===== config.mk =====
export PLATFORM = ihp-sg13g2
export DESIGN_NAME = multi_reg_transfer
export DESIGN_NICKNAME = d
export VERILOG_FILES = /design/src/rtl/multi_reg_transfer.sv
export SDC_FILE = /design/constraint.sdc
export NUM_CORES = 1
export LEC_CHECK = 0
export BUFFER_PORTS_ARGS = -buffer_cell sg13g2_buf_2
export CAP_MARGIN = 20
export CORE_MARGIN = 30
export CORE_UTILIZATION = 35
export DETAILED_ROUTE_END_ITERATION = 10
export PLACE_DENSITY_LB_ADDON = 0.1
export SLEW_MARGIN = 15
export SYNTH_ARGS = -nofsm -noshare
export SYNTH_HDL_FRONTEND = slang
export SYNTH_SLANG_ARGS = --single-unit

===== constraint.sdc =====
create_clock -name clk -period 5.88 [get_ports clk]
set_input_delay 0.588 -clock clk [delete_from_list [all_inputs] [get_ports clk]]
set_output_delay 0.588 -clock clk [all_outputs]
set_load 0.01 [all_outputs]

===== src/rtl/multi_reg_transfer.sv =====
// Multi-register transfer sequencer for Thumb LDM/STM/PUSH/POP.
// Walks the register list lowest index first. It issues one word access per
// register: stores read the register file, loads write it. It then optionally
// writes the updated base back. The core stalls while busy is high.
module multi_reg_transfer #(
  parameter int DATA_N = 32,
  parameter int SIZE   = 16
) (
  input  logic                     clk,
  input  logic                     rst,
  input  logic                     start,
  input  logic                     is_load,
  input  logic                     decrement,
  input  logic                     writeback_en,
  input  logic [SIZE-1:0]          reg_list,
  input  logic [$clog2(SIZE)-1:0]  base_reg,
  input  logic [DATA_N-1:0]        base_addr,
  output logic                     busy,
  output logic                     done,
  output logic                     mem_req,
  output logic                     mem_we,
  output logic [DATA_N-1:0]        mem_addr,
  output logic [DATA_N-1:0]        mem_wdata,
  input  logic                     mem_ready,
  input  logic [DATA_N-1:0]        mem_rdata,
  output logic [$clog2(SIZE)-1:0]  rf_r_addr,
  input  logic [DATA_N-1:0]        rf_r_data,
  output logic [$clog2(SIZE)-1:0]  rf_w_addr,
  output logic [DATA_N-1:0]        rf_w_data,
  output logic                     rf_wr_en
);

  localparam int IW = $clog2(SIZE);
  localparam int CW = IW + 1;

  typedef enum logic [1:0] {
    IDLE,
    XFER,
    WB,
    DONE
  } state_e;

  state_e              state_q, state_d;
  logic [SIZE-1:0]     list_q, list_d;          // registers still to transfer
  logic [CW-1:0]       count_q, count_d;        // popcount of the original list
  logic [DATA_N-1:0]   base_q, base_d;          // word-aligned base value
  logic [DATA_N-1:0]   addr_q, addr_d;          // address of the current access
  logic                is_load_q, is_load_d;
  logic                decrement_q, decrement_d;
  logic                writeback_q, writeback_d;
  logic                base_in_list_q, base_in_list_d;
  logic [IW-1:0]       base_reg_q, base_reg_d;

  logic [CW-1:0]       start_count;
  logic [IW-1:0]       cur_idx;
  logic                last_bit;
  logic [DATA_N-1:0]   aligned_base;
  logic [DATA_N-1:0]   start_offset;
  logic [DATA_N-1:0]   xfer_offset;
  logic [DATA_N-1:0]   wb_value;

  // Popcount of the incoming list, used to size the block and its address span.
  always_comb begin
    start_count = '0;
    for (int i = 0; i < SIZE; i++) begin
      start_count = start_count + CW'(reg_list[i]);
    end
  end

  // Lowest set bit of the remaining list. The scan runs downwards so that the
  // last match, which is the lowest index, is the one that sticks.
  always_comb begin
    cur_idx = '0;
    for (int i = SIZE - 1; i >= 0; i--) begin
      if (list_q[i]) cur_idx = IW'(i);
    end
  end

  // Address arithmetic shared by the start latch and the base write-back.
  always_comb begin
    aligned_base = base_addr & ~DATA_N'(3);
    start_offset = DATA_N'(start_count) << 2;
    xfer_offset  = DATA_N'(count_q) << 2;
    wb_value     = decrement_q ? (base_q - xfer_offset) : (base_q + xfer_offset);
    last_bit     = (list_q & (list_q - SIZE'(1))) == '0;
  end

  // Next-state and output decode for the transfer sequencer.
  always_comb begin
    // NOTE: every signal gets a default before the case statement, so no path leaves it unassigned and no latch is inferred.
    state_d        = state_q;
    list_d         = list_q;
    count_d        = count_q;
    base_d         = base_q;
    addr_d         = addr_q;
    is_load_d      = is_load_q;
    decrement_d    = decrement_q;
    writeback_d    = writeback_q;
    base_in_list_d = base_in_list_q;
    base_reg_d     = base_reg_q;

    busy      = (state_q != IDLE);
    done      = 1'b0;
    mem_req   = 1'b0;
    mem_we    = 1'b0;
    mem_addr  = '0;
    mem_wdata = '0;
    rf_r_addr = '0;
    rf_w_addr = '0;
    rf_w_data = '0;
    rf_wr_en  = 1'b0;

    unique case (state_q)
      IDLE: begin
        if (start) begin
          list_d         = reg_list;
          count_d        = start_count;
          base_d         = aligned_base;
          addr_d         = decrement ? (aligned_base - start_offset) : aligned_base;
          is_load_d      = is_load;
          decrement_d    = decrement;
          writeback_d    = writeback_en;
          base_in_list_d = reg_list[base_reg];
          base_reg_d     = base_reg;
          state_d        = (reg_list == '0) ? DONE : XFER;
        end
      end

      XFER: begin
        mem_req   = 1'b1;
        mem_we    = !is_load_q;
        mem_addr  = addr_q;
        rf_r_addr = cur_idx;
        mem_wdata = is_load_q ? '0 : rf_r_data;
        if (mem_ready) begin
          rf_wr_en  = is_load_q;
          rf_w_addr = is_load_q ? cur_idx : '0;
          rf_w_data = is_load_q ? mem_rdata : '0;
          list_d    = list_q & (list_q - SIZE'(1));
          addr_d    = addr_q + DATA_N'(4);
          if (last_bit) state_d = writeback_q ? WB : DONE;
        end
      end

      WB: begin
        // A load that lists its own base keeps the loaded value.
        rf_wr_en  = !(is_load_q && base_in_list_q);
        rf_w_addr = base_reg_q;
        rf_w_data = wb_value;
        state_d   = DONE;
      end

      DONE: begin
        done    = 1'b1;
        state_d = IDLE;
      end

      default: state_d = IDLE;
    endcase
  end

  // State and datapath registers with synchronous reset.
  always_ff @(posedge clk) begin
    // NOTE: sequential state uses non-blocking assignments so all flops update together from pre-edge values.
    if (rst) begin
      state_q        <= IDLE;
      list_q         <= '0;
      count_q        <= '0;
      base_q         <= '0;
      addr_q         <= '0;
      is_load_q      <= 1'b0;
      decrement_q    <= 1'b0;
      writeback_q    <= 1'b0;
      base_in_list_q <= 1'b0;
      base_reg_q     <= '0;
    end else begin
      state_q        <= state_d;
      list_q         <= list_d;
      count_q        <= count_d;
      base_q         <= base_d;
      addr_q         <= addr_d;
      is_load_q      <= is_load_d;
      decrement_q    <= decrement_d;
      writeback_q    <= writeback_d;
      base_in_list_q <= base_in_list_d;
      base_reg_q     <= base_reg_d;
    end
  end

endmodule


===== ihp-sg13g2_excerpts/config.mk =====
# Excerpt of ihp-sg13g2/config.mk
# A value set with ?= is a default, which the design's own settings replace.
export DONT_USE_CELLS += \
sg13g2_lgcp_1 \
sg13g2_sighold \
sg13g2_slgcp_1 \
sg13g2_dfrbp_2
export MIN_ROUTING_LAYER    ?= Metal2
export MAX_ROUTING_LAYER    ?= Metal5

===== ihp-sg13g2_excerpts/tech.lef =====
# Excerpt of ihp-sg13g2/lef/sg13g2_tech.lef
LAYER Metal1
  TYPE ROUTING ;
  DIRECTION HORIZONTAL ;
  PITCH 0.42 ;
  WIDTH 0.16 ;
END Metal1
LAYER Metal2
  TYPE ROUTING ;
  DIRECTION VERTICAL ;
  PITCH 0.48 ;
  WIDTH 0.20 ;
END Metal2
LAYER Metal3
  TYPE ROUTING ;
  DIRECTION HORIZONTAL ;
  PITCH 0.42 ;
  WIDTH 0.20 ;
END Metal3
LAYER Metal4
  TYPE ROUTING ;
  DIRECTION VERTICAL ;
  PITCH 0.48 ;
  WIDTH 0.20 ;
END Metal4
LAYER Metal5
  TYPE ROUTING ;
  DIRECTION HORIZONTAL ;
  PITCH 0.42 ;
  WIDTH 0.20 ;
END Metal5
# Excerpt of ihp-sg13g2/lef/sg13g2_stdcell.lef
SITE CoreSite
  CLASS CORE ;
  SIZE 0.48 BY 3.78 ;
END CoreSite

===== ihp-sg13g2_excerpts/setRC.tcl =====
# Excerpt of ihp-sg13g2/setRC.tcl
# Resistance in kohm and capacitance in pF, per um of wire. Final timing uses extracted values instead.
set_layer_rc -layer Metal2 -resistance 2.53519E-03 -capacitance 1.69121E-04
set_layer_rc -layer Metal3 -resistance 1.54329E-03 -capacitance 1.82832E-04
set_layer_rc -layer Metal4 -resistance 6.31424E-04 -capacitance 1.66454E-04
set_layer_rc -layer Metal5 -resistance 6.84051E-04 -capacitance 8.57431E-05
set_wire_rc -signal -resistance 2.07259E-03 -capacitance 1.73072E-04
set_wire_rc -clock -resistance 2.48603E-03 -capacitance 1.44812E-04

===== ihp-sg13g2_excerpts/cells.lib =====
/* Excerpt of the cell library that the flow read, with its values unchanged. It holds, for a
   selection of cell families, the type with the most total area after synthesis. It also covers
   part of the worst setup path after synthesis. Delay tables are given for some arcs of that path,
   cut to the rows and columns near its slews and loads. Where several tables fit an arc's edges,
   the slowest sets its delay; tables that set no delay on this path are left out. Further tables
   are examples, with their first few index points only. Everything else is left out. */
/* ihp-sg13g2/lib/sg13g2_stdcell_typ_1p20V_25C.lib */
library (sg13g2_stdcell_typ_1p20V_25C) {
  delay_model : table_lookup;
  capacitive_load_unit (1,pf);
  leakage_power_unit : "1pW";
  time_unit : "1ns";
  voltage_unit : "1V";
  input_threshold_pct_fall : 50;
  input_threshold_pct_rise : 50;
  nom_temperature : 25;
  nom_voltage : 1.2;
  output_threshold_pct_fall : 50;
  output_threshold_pct_rise : 50;
  slew_lower_threshold_pct_fall : 20;
  slew_lower_threshold_pct_rise : 20;
  slew_upper_threshold_pct_fall : 80;
  slew_upper_threshold_pct_rise : 80;
  operating_conditions (sg13g2_stdcell_typ_1p20V_25C) {
    process : 1;
    temperature : 25;
    voltage : 1.2;
  }
  power_lut_template (POWER_7x7ds1) {
    variable_1 : input_transition_time;
    variable_2 : total_output_net_capacitance;
  }
  lu_table_template (TIMING_DELAY_7x7ds1) {
    variable_1 : input_net_transition;
    variable_2 : total_output_net_capacitance;
  }
  power_lut_template (passive_POWER_7x1ds1) {
    variable_1 : input_transition_time;
  }
  cell (sg13g2_a21oi_1) {
    area : 9.072;
    cell_leakage_power : 114.477;
    pin (Y) {
      direction : "output";
      function : "!((A1*A2)+B1)";
      max_capacitance : 0.3;
      timing () {
        related_pin : "A1";
        timing_sense : negative_unate;
        timing_type : combinational;
        cell_rise (TIMING_DELAY_7x7ds1) {
          index_1 ("0.0186, 0.0966");
          index_2 ("0.001, 0.0234, 0.039");
          values ( \
            "0.0469102, 0.178703, 0.268736", \
            "0.0726478, 0.211162, 0.301619" \
          );
        }
      }
    }
    pin (A1) {
      direction : "input";
      capacitance : 0.00301392;
    }
    pin (A2) {
      direction : "input";
      capacitance : 0.00304949;
    }
    pin (B1) {
      direction : "input";
      capacitance : 0.00287829;
    }
  }
  cell (sg13g2_buf_8) {
    area : 23.5872;
    pin (X) {
      direction : "output";
      function : "A";
      max_capacitance : 2.4;
      timing () {
        related_pin : "A";
        timing_sense : positive_unate;
        timing_type : combinational;
        cell_fall (TIMING_DELAY_7x7ds1) {
          index_1 ("0.0186, 0.0966, 0.174");
          index_2 ("0.001, 0.1872, 0.312");
          values ( \
            "0.0630408, 0.128584, 0.164302", \
            "0.100198, 0.166951, 0.202729", \
            "0.124937, 0.193854, 0.229647" \
          );
        }
      }
    }
    pin (A) {
      direction : "input";
      capacitance : 0.00856578;
    }
  }
  cell (sg13g2_dfrbpq_1) {
    area : 48.9888;
    cell_leakage_power : 510.516;
    pin (Q) {
      direction : "output";
      function : "IQ";
      max_capacitance : 0.3;
    }
    pin (CLK) {
      direction : "input";
      capacitance : 0.00276968;
      internal_power () {
        rise_power (passive_POWER_7x1ds1) {
          index_1 ("0.0186, 0.0966");
          values ( \
            "0.0110468, 0.0106605" \
          );
        }
      }
    }
    pin (D) {
      direction : "input";
      capacitance : 0.00141962;
    }
    pin (RESET_B) {
      direction : "input";
      capacitance : 0.00508666;
    }
    ff (IQ,IQN) {
      clear : "RESET_B'";
      clocked_on : "CLK";
      next_state : "D";
    }
  }
  cell (sg13g2_mux2_2) {
    area : 19.9584;
    pin (X) {
      direction : "output";
      function : "(!S*A0)+(S*A1)";
      max_capacitance : 0.6;
      timing () {
        related_pin : "S";
        timing_sense : negative_unate;
        timing_type : combinational;
        when : "(A0 * !A1)";
        cell_fall (TIMING_DELAY_7x7ds1) {
          index_1 ("0.0966, 0.174, 0.3294, 0.6408");
          index_2 ("0.001, 0.0468, 0.078");
          values ( \
            "0.193317, 0.272163, 0.310003", \
            "0.214624, 0.293276, 0.331283", \
            "0.245266, 0.323874, 0.36169", \
            "0.28999, 0.36845, 0.406695" \
          );
        }
      }
    }
    pin (A0) {
      direction : "input";
      capacitance : 0.00277208;
    }
    pin (A1) {
      direction : "input";
      capacitance : 0.00287527;
    }
    pin (S) {
      direction : "input";
      capacitance : 0.00504218;
    }
  }
  cell (sg13g2_nand2_1) {
    area : 7.2576;
    cell_leakage_power : 81.2456;
    pin (Y) {
      direction : "output";
      function : "!(A*B)";
      max_capacitance : 0.3;
      internal_power () {
        related_pin : "B";
        rise_power (POWER_7x7ds1) {
          index_1 ("0.0186, 0.0966, 0.174");
          index_2 ("0.001, 0.0234, 0.039");
          values ( \
            "0.00191815, 0.00206323, 0.00203896", \
            "0.00176814, 0.00192937, 0.00193448", \
            "0.00188254, 0.00186873, 0.00190522" \
          );
        }
      }
    }
    pin (A) {
      direction : "input";
      capacitance : 0.00288593;
    }
    pin (B) {
      direction : "input";
      capacitance : 0.00297812;
    }
  }
  cell (sg13g2_xor2_1) {
    area : 14.5152;
    pin (X) {
      direction : "output";
      function : "(A^B)";
      max_capacitance : 0.3;
      timing () {
        related_pin : "A";
        timing_sense : positive_unate;
        timing_type : combinational;
        when : "!B";
        cell_rise (TIMING_DELAY_7x7ds1) {
          index_1 ("0.0966, 0.174, 0.3294");
          index_2 ("0.001, 0.0234, 0.039");
          values ( \
            "0.108702, 0.241829, 0.332504", \
            "0.133612, 0.266107, 0.356604", \
            "0.170334, 0.302101, 0.392365" \
          );
        }
      }
    }
    pin (A) {
      direction : "input";
      capacitance : 0.00574527;
    }
    pin (B) {
      direction : "input";
      capacitance : 0.00513561;
    }
  }
}

==> Word level (Yosys, flattened, before mapping) <==
Index checks and enable logic that the tools add are counted.
{ "op_classes": {"addsub": 20, "mul": 0, "div": 0, "order_cmp": 1, "n_eq_ne": 6, "shifts": 0, "mux": 47, "n_bitwise": 1, "reduce_logical": 11} }
{ "op_table": {"columns": ["cell", "count"], "rows": [
  ["2-to-1 mux 32 bit", 9],
  ["case mux 32 bit (2 select lines)", 2],
  ["2-to-1 mux 4 bit", 19],
  ["subtractor 32 x 7 -> 32 bit", 2],
  ["adder 5 x 1 -> 5 bit", 11],
  ["adder 32 x 3 -> 32 bit, second input constant", 1],
  ["adder 32 x 7 -> 32 bit", 1],
  ["zero test 16 bit", 2],
  ["2-to-1 mux 16 bit", 2],
  ["case mux 16 bit (2 select lines)", 1],
  ["bitwise AND 16 bit", 1],
  ["subtractor 16 x 1 -> 16 bit, second input constant", 1],
  ["2-to-1 mux 2 bit", 4],
  ["case mux 2 bit (4 select lines)", 1],
  ["case mux 4 bit (2 select lines)", 1],
  ["2-to-1 mux 1 bit", 6],
  ["!= test 2 bit, second input constant", 3],
  ["AND reduction 3 bit", 2],
  ["adder 4 x 1 -> 5 bit", 1],
  ["< comparator 4 x 5 -> 1 bit, second input constant", 1],
  ["adder 3 x 1 -> 4 bit", 1],
  ["binary-select mux 1 bit (select 4 bit)", 1],
  ["== test 2 bit, second input constant", 2],
  ["nonzero test 2 bit", 2],
  ["other kinds (8)", 9]
]} }
{ "word_totals": {"regBits": 93, "latchBits": 0, "ramBits": 0, "rom_bits": 0, "inputBits": 123, "output_inout_bits": 109, "elab_cells": 96, "n_memories": 0} }

==> Depth between registers and ports, before layout <==
{ "logic_depth": {"ltp_word": 19, "depth_mapped": 19, "mapped_depth_nobuf": 13} }

==> Least setup slack after synthesis <==
OpenSTA, ideal clock, no wires.
{ "synth_path": {"kind": "input port to flip-flop", "startpoint": "in reg_list[1]", "endpoint": "reg addr_q[21]", "setup_time_ns": 0.138, "arrival_time_ns": 2.880, "required_time_ns": 5.742, "slack_ns": 2.862, "stages": 18, "n_path_buf": 5, "path_cell_list": "buf_1 xor2_1 xnor2_1 xnor2_1 xor2_1 mux2_2 buf_8 nor3_1 a21o_1 buf_4 a221oi_1 xor2_1 o21ai_1 buf_4 a21oi_1 buf_4 mux2_1 nor4_1"} }
{ "synth_via": {"elab_chain_cells": 19} }
{ "synth_lines": {"columns": ["element", "line_no", "rtl"], "rows": [
  ["start, declared", "15", "input logic [SIZE-1:0] reg_list,"],
  ["adder 1 x 1 -> 2 bit", "66", "start_count = start_count + CW'(reg_list[i]);"],
  ["adder 2 x 1 -> 3 bit", "66", null],
  ["adder 3 x 1 -> 4 bit", "66", null],
  ["adder 4 x 1 -> 5 bit", "66", null],
  ["adder 5 x 1 -> 5 bit (11 in a row)", "66", null],
  ["subtractor 32 x 7 -> 32 bit", "119", "addr_d = decrement ? (aligned_base - start_offset) : aligned_base;"],
  ["2-to-1 mux 32 bit", "119", null],
  ["2-to-1 mux 32 bit", "115", "if (start) begin"],
  ["case mux 32 bit (2 select lines)", "113", "unique case (state_q)"],
  ["end signal, assigned", "181", "addr_q <= addr_d;"],
  ["end, declared", "47", "logic [DATA_N-1:0] addr_q, addr_d;"]
]} }
No other way between the ends. The select of a mux whose other input is x is not followed.
A chain may end at the register's enable or synchronous reset.

==> Worst setup path in the final report <==
{ "layout_path": {"startpoint": "in reg_list[7]", "endpoint": "reg addr_q[21]"} }
{ "layout_via": {"elab_chain_cells": 13} }
{ "layout_lines": {"columns": ["element", "line_no"], "rows": [
  ["adder 5 x 1 -> 5 bit (9 in a row)", "66"],
  ["subtractor 32 x 7 -> 32 bit", "119"],
  ["2-to-1 mux 32 bit", "119"],
  ["2-to-1 mux 32 bit", "115"],
  ["case mux 32 bit (2 select lines)", "113"]
]} }
No other way between the ends. The select of a mux whose other input is x is not followed.

==> Cells and area after synthesis, for the excerpt's cell types <==
{ "synth_cells_by_type": {"columns": ["cell", "count", "total_area_um2"], "rows": [
  ["dfrbpq_1", 91, 4458.0],
  ["nand2_1", 168, 1219.3],
  ["a21oi_1", 122, 1106.8],
  ["xor2_1", 20, 290.3],
  ["buf_8", 8, 188.7],
  ["mux2_2", 1, 20.0],
  ["other types (33)", 894, 8647.3],
  ["all cells", 1304, 15930.3]
]} }

==> Cell delays on the worst setup path before layout <==
OpenSTA, ideal clock, no wires.
{ "synth_launch": {"kind": "input port to flip-flop", "port_arrival_ns": 0.5880} }
{ "synth_arcs": {"columns": ["cell", "arc", "edges", "in_slew_ns", "load_pF", "cell_delay_ns", "out_arrival_ns"], "rows": [
  ["buf_1", "A to X", "rise to rise", 0.0000, 0.0228, 0.1054, 0.6934],
  ["xor2_1", "B to X", "rise to rise", 0.1011, 0.0109, 0.1650, 0.8584],
  ["xnor2_1", "A to Y", "rise to rise", 0.1204, 0.0051, 0.1232, 0.9816],
  ["xnor2_1", "B to Y", "rise to rise", 0.0821, 0.0118, 0.1371, 1.1187],
  ["xor2_1", "A to X", "rise to rise", 0.1416, 0.0196, 0.2337, 1.3524],
  ["mux2_2", "S to X", "rise to fall", 0.1933, 0.0084, 0.2312, 1.5835],
  ["buf_8", "A to X", "fall to fall", 0.0450, 0.0223, 0.0831, 1.6667],
  ["nor3_1", "A to Y", "fall to rise", 0.0248, 0.0027, 0.0940, 1.7607],
  ["a21o_1", "A1 to X", "rise to rise", 0.0812, 0.0039, 0.1186, 1.8793],
  ["buf_4", "A to X", "rise to rise", 0.0329, 0.0173, 0.0918, 1.9711],
  ["a221oi_1", "C1 to Y", "rise to fall", 0.0352, 0.0050, 0.0406, 2.0118],
  ["xor2_1", "B to X", "fall to rise", 0.0976, 0.0210, 0.2005, 2.2123],
  ["o21ai_1", "A1 to Y", "rise to fall", 0.2006, 0.0036, 0.1073, 2.3196],
  ["buf_4", "A to X", "fall to fall", 0.0620, 0.0285, 0.1025, 2.4221],
  ["a21oi_1", "A1 to Y", "fall to rise", 0.0376, 0.0039, 0.0702, 2.4923],
  ["buf_4", "A to X", "rise to rise", 0.0654, 0.0324, 0.1218, 2.6141],
  ["mux2_1", "S to X", "rise to fall", 0.0504, 0.0030, 0.1580, 2.7721],
  ["nor4_1", "C to Y", "fall to rise", 0.0356, 0.0014, 0.1077, 2.8798]
]} }
{ "synth_path_end": {"arrival_time_ns": 2.8798, "required_time_ns": 5.7417, "slack_ns": 2.8619} }

==> metrics.md <==
| Metric | Value |
|---|---|
| CP Class | `primary input to register` |
| Critical-path maximum fanout | `8` |
| Final GP Congestion | `0.564` |
| GRT Residual Overflow | `0` |
| Layout Skew | `0.00978 ns` |
| Post-Route WL | `47100 µm` |
| Nature of the critical path startpoint | `primary input` |
| Largest net degree at the start of global routing | `17` |
| Chip height | `273 µm` |
| Fmax | `285 MHz` |
| Via count | `9478` |
| CP arrival | `3.65 ns` |
| CTS Sinks | `91` |
| Row cnt | `56` |
| CP Cell Sequence | `buf_2 -> xnor2_1 -> xnor2_1 -> xnor2_1 -> xor2_1 -> mux2_2 -> nor3_1 -> a21o_1 -> a221oi_1 -> xor2_1 -> o21ai_1 -> a21oi_1 -> buf_1 -> mux2_1 -> nor4_1` |
| Pins over their fanout limit | `1` |
| CTS tree | `done` |
| Dpl hpwl | `39500 µm` |
| Sequential-to-total area share from yosys stat | `28.0%` |
| Failing checks | `max-fanout violations` |
| Global-route wire length before repair | `68800 µm` |
| Starting Density | `35.4%` |
| Hold Buf Count CTS | `0` |
| Slowest stage delay, CP | `0.42 ns` |
| Worst slew pin tran | `0.621 ns` |
| Vias per inst | `5.95` |
| Peak supply drop | `2.30 mV` |
| Comb pwr share | `38.3%` |
| Post-CTS Repair Setup Buffers | `0` |
| Syn_area_per_cell | `12.2 µm²` |
| WL/cell | `29.6 µm` |
| Antenna Nets Post-Route | `0` |
| Final Hold Vio Count | `0` |
| Clock power share | `23.4%` |
| Reg power frac | `38.3%` |
| Initial DRC Count | `501` |
| Setup TNS | `0 ns` |
| # setup viols final | `0` |
| Internal Power | `0.00176 W` |
| Worst-path clk slew | `0.03 ns` |
| Crit share post-route | `59.7%` |
| Top cell by count, worst path | `xnor2_1` |
| IO Count | `232` |
| Req. time, crit path | `6.03 ns` |
| Antenna cells | `0` |
| Port Buffer Count | `227` |
| Die ar. | `74700 µm²` |
| Slew Viols, Final | `0` |
| CTS max path bufs | `2` |
| Residual DRC count | `0` |
| Hold crit path type | `register to register` |
| PwrDens | `140 nW/µm²` |
| Fin cells | `1594` |
| Layout cell share with drive strength beyond 1 | `16.1%` |
| Skew-Pair Late Insertion Delay | `0.31 ns` |
| # Taps | `0` |
| Leak Pwr | `1700 nW` |
| H-tree levels | `4` |
| Psw | `0.000877 W` |
| Die X | `273 µm` |
| Worst path bufs/invs | `2` |
| CP delay by family, top | `XOR/XNOR gates` |
| Dpl ws | `2.14 ns` |
| Cell area after synthesis | `15900 µm²` |
| Final setup margin | `2.37 ns` |
| GRT Util Overall | `8.13%` |
| Worst setup EP type | `register` |
| Status | `complete, but fails checks` |
| Unrepaired setup endpoints after global routing | `no` |
| Seq cells post-synth | `91` |
| Initial antenna violation count | `0` |
| DR pass1 iterations | `4` |
| Slew HR | `75.2%` |
| Post-synthesis cell count | `1304` |
| R2R setup slack | `3.20 ns` |
| Yosys warns | `1` |
| CTS Root Cell | `buf_8` |
| Vias in the first global route | `9750` |
| Placed Instances | `1572` |
| Clock buffer count from CTS | `17` |
| # Max-Cap Violations | `0` |
| Final Util | `42.0%` |
| Netlist cell types | `39` |
| Layout fillers | `2968` |
| Top FF cell, synth | `dfrbpq_1` |
| Area grow syn2layout | `18.5%` |
| Sw frac | `33.2%` |
| Core area | `45000 µm²` |
| Final nets | `1714` |
| Slowest stage cell, crit path | `o21ai_1` |
| Tmin final | `3.51 ns` |
| CTS resizes | `0` |
state kept, by name (all words and copies together), names as in the netlist:
signal          cells
addr_q             30
base_reg_q          4
base_in_list_q      1
state_q             2
base_q             30
is_load_q           1
writeback_q         1
count_q             5
list_q             16
decrement_q         1
cell usage in the layout, fill, tap and decap left out, types with 18 or more instances in the layout:
| cell | instances |
|---|---|
| buf_2 | 227 |
| nand2b_1 | 28 |
| dfrbpq_1 | 91 |
| buf_1 | 89 |
| nor3_1 | 46 |
| or2_1 | 22 |
| nor2_1 | 102 |
| nand4_1 | 23 |
| nand3_1 | 44 |
| a22oi_1 | 52 |
| tiehi | 91 |
| a21o_1 | 24 |
| xnor2_1 | 47 |
| a21oi_1 | 122 |
| o21ai_1 | 101 |
| xor2_1 | 20 |
| inv_1 | 62 |
| and2_1 | 91 |
| and3_1 | 18 |
| nor4_1 | 23 |
| nand2_1 | 168 |
final timing paths:
check,cells past startpoint,from,endpoint
worst min register to register,2,base_reg_q[3],base_reg_q[3]
worst min-delay path,2,base_reg_q[3],base_reg_q[3]
worst max-delay path,15,reg_list[7],addr_q[21]
worst max register to register,13,addr_q[3],addr_q[31]
metrics by stage:
stage | area, µm² | total power (W) | hold WS (ns)
floorplan | 16600 | 0.00175 | 0.278
CTS | 18900 | 0.00265 | 0.303
detailed placement | 18100 | 0.00203 | 0.297
global route | 18900 | 0.00280 | 0.326
finish | 18900 | 0.00264 | 0.302
global placement | 18100 | 0.00202 | 0.290
synthesized netlist by cell type (24+ instances only):
library cell / count / area share (%)
nor3_1: 46 / 2.6
and2_1: 91 / 5.2
a21o_1: 24 / 1.9
nor2_1: 102 / 4.6
xnor2_1: 47 / 4.3
nand3_1: 44 / 2.5
nand2b_1: 28 / 1.6
buf_1: 121 / 5.5
nand2_1: 168 / 7.7
inv_1: 57 / 1.9
a21oi_1: 122 / 6.9
dfrbpq_1: 91 / 28
o21ai_1: 101 / 5.8
a22oi_1: 52 / 3.5
area by class of cell:
class | instances | area (µm²) | share of cell area, %
clock buffers | 17 | 749 | 3.97
repair buffers | 316 | 2710 | 14.3
tie cells | 93 | 675 | 3.57
inverters | 57 | 310 | 1.64
flip-flops and latches | 91 | 4460 | 23.6
clock inverters | 5 | 27.2 | 0.144
multi-input cells | 1015 | 9960 | 52.7
power by group through the flow:
stage                     clock network [W]  logic (W)  registers (W)
final                              0.000618    0.00101        0.00101
after global routing               0.000650    0.00113        0.00102
after CTS                          0.000626    0.00102        0.00101
after detailed placement                  0    0.00101        0.00102
after global placement                    0    0.00100        0.00102
after floorplan                           0   0.000776       0.000976
cells by family after synthesis:
kind of cell              Yosys count  share of synthesized area, %
xor gates and xnor gates           67                          6.10
other                               2                        0.0911
muxes                              22                          3.14
and+or+nand+nor                   612                          33.7
AOI/OAI and AO/OA                 314                          19.5
buffers and inverters             196                          9.42
DFF                                91                          28.0
metal layers:
layer	routed length, µm	track usage, %	up-vias
Metal1	-	-	4989
Metal5	41	0	-
Metal4	890	0.0350	7
Metal3	23300	14.6	143
Metal2	22900	18.2	4339
worst reg2reg max path: stages, from the launching register on:
cell,delay [ns]
dfrbpq_1,0.25
and4_1,0.26
and4_1,0.24
nand4_1,0.24
nor2_1,0.28
and4_1,0.29
and4_1,0.21
and3_1,0.17
and2_1,0.13
and2_1,0.11
nor2_1,0.04
o21ai_1,0.10
nor2_1,0.05
or4_1,0.20
No activity file was read; power rests on OpenSTA's default activity.
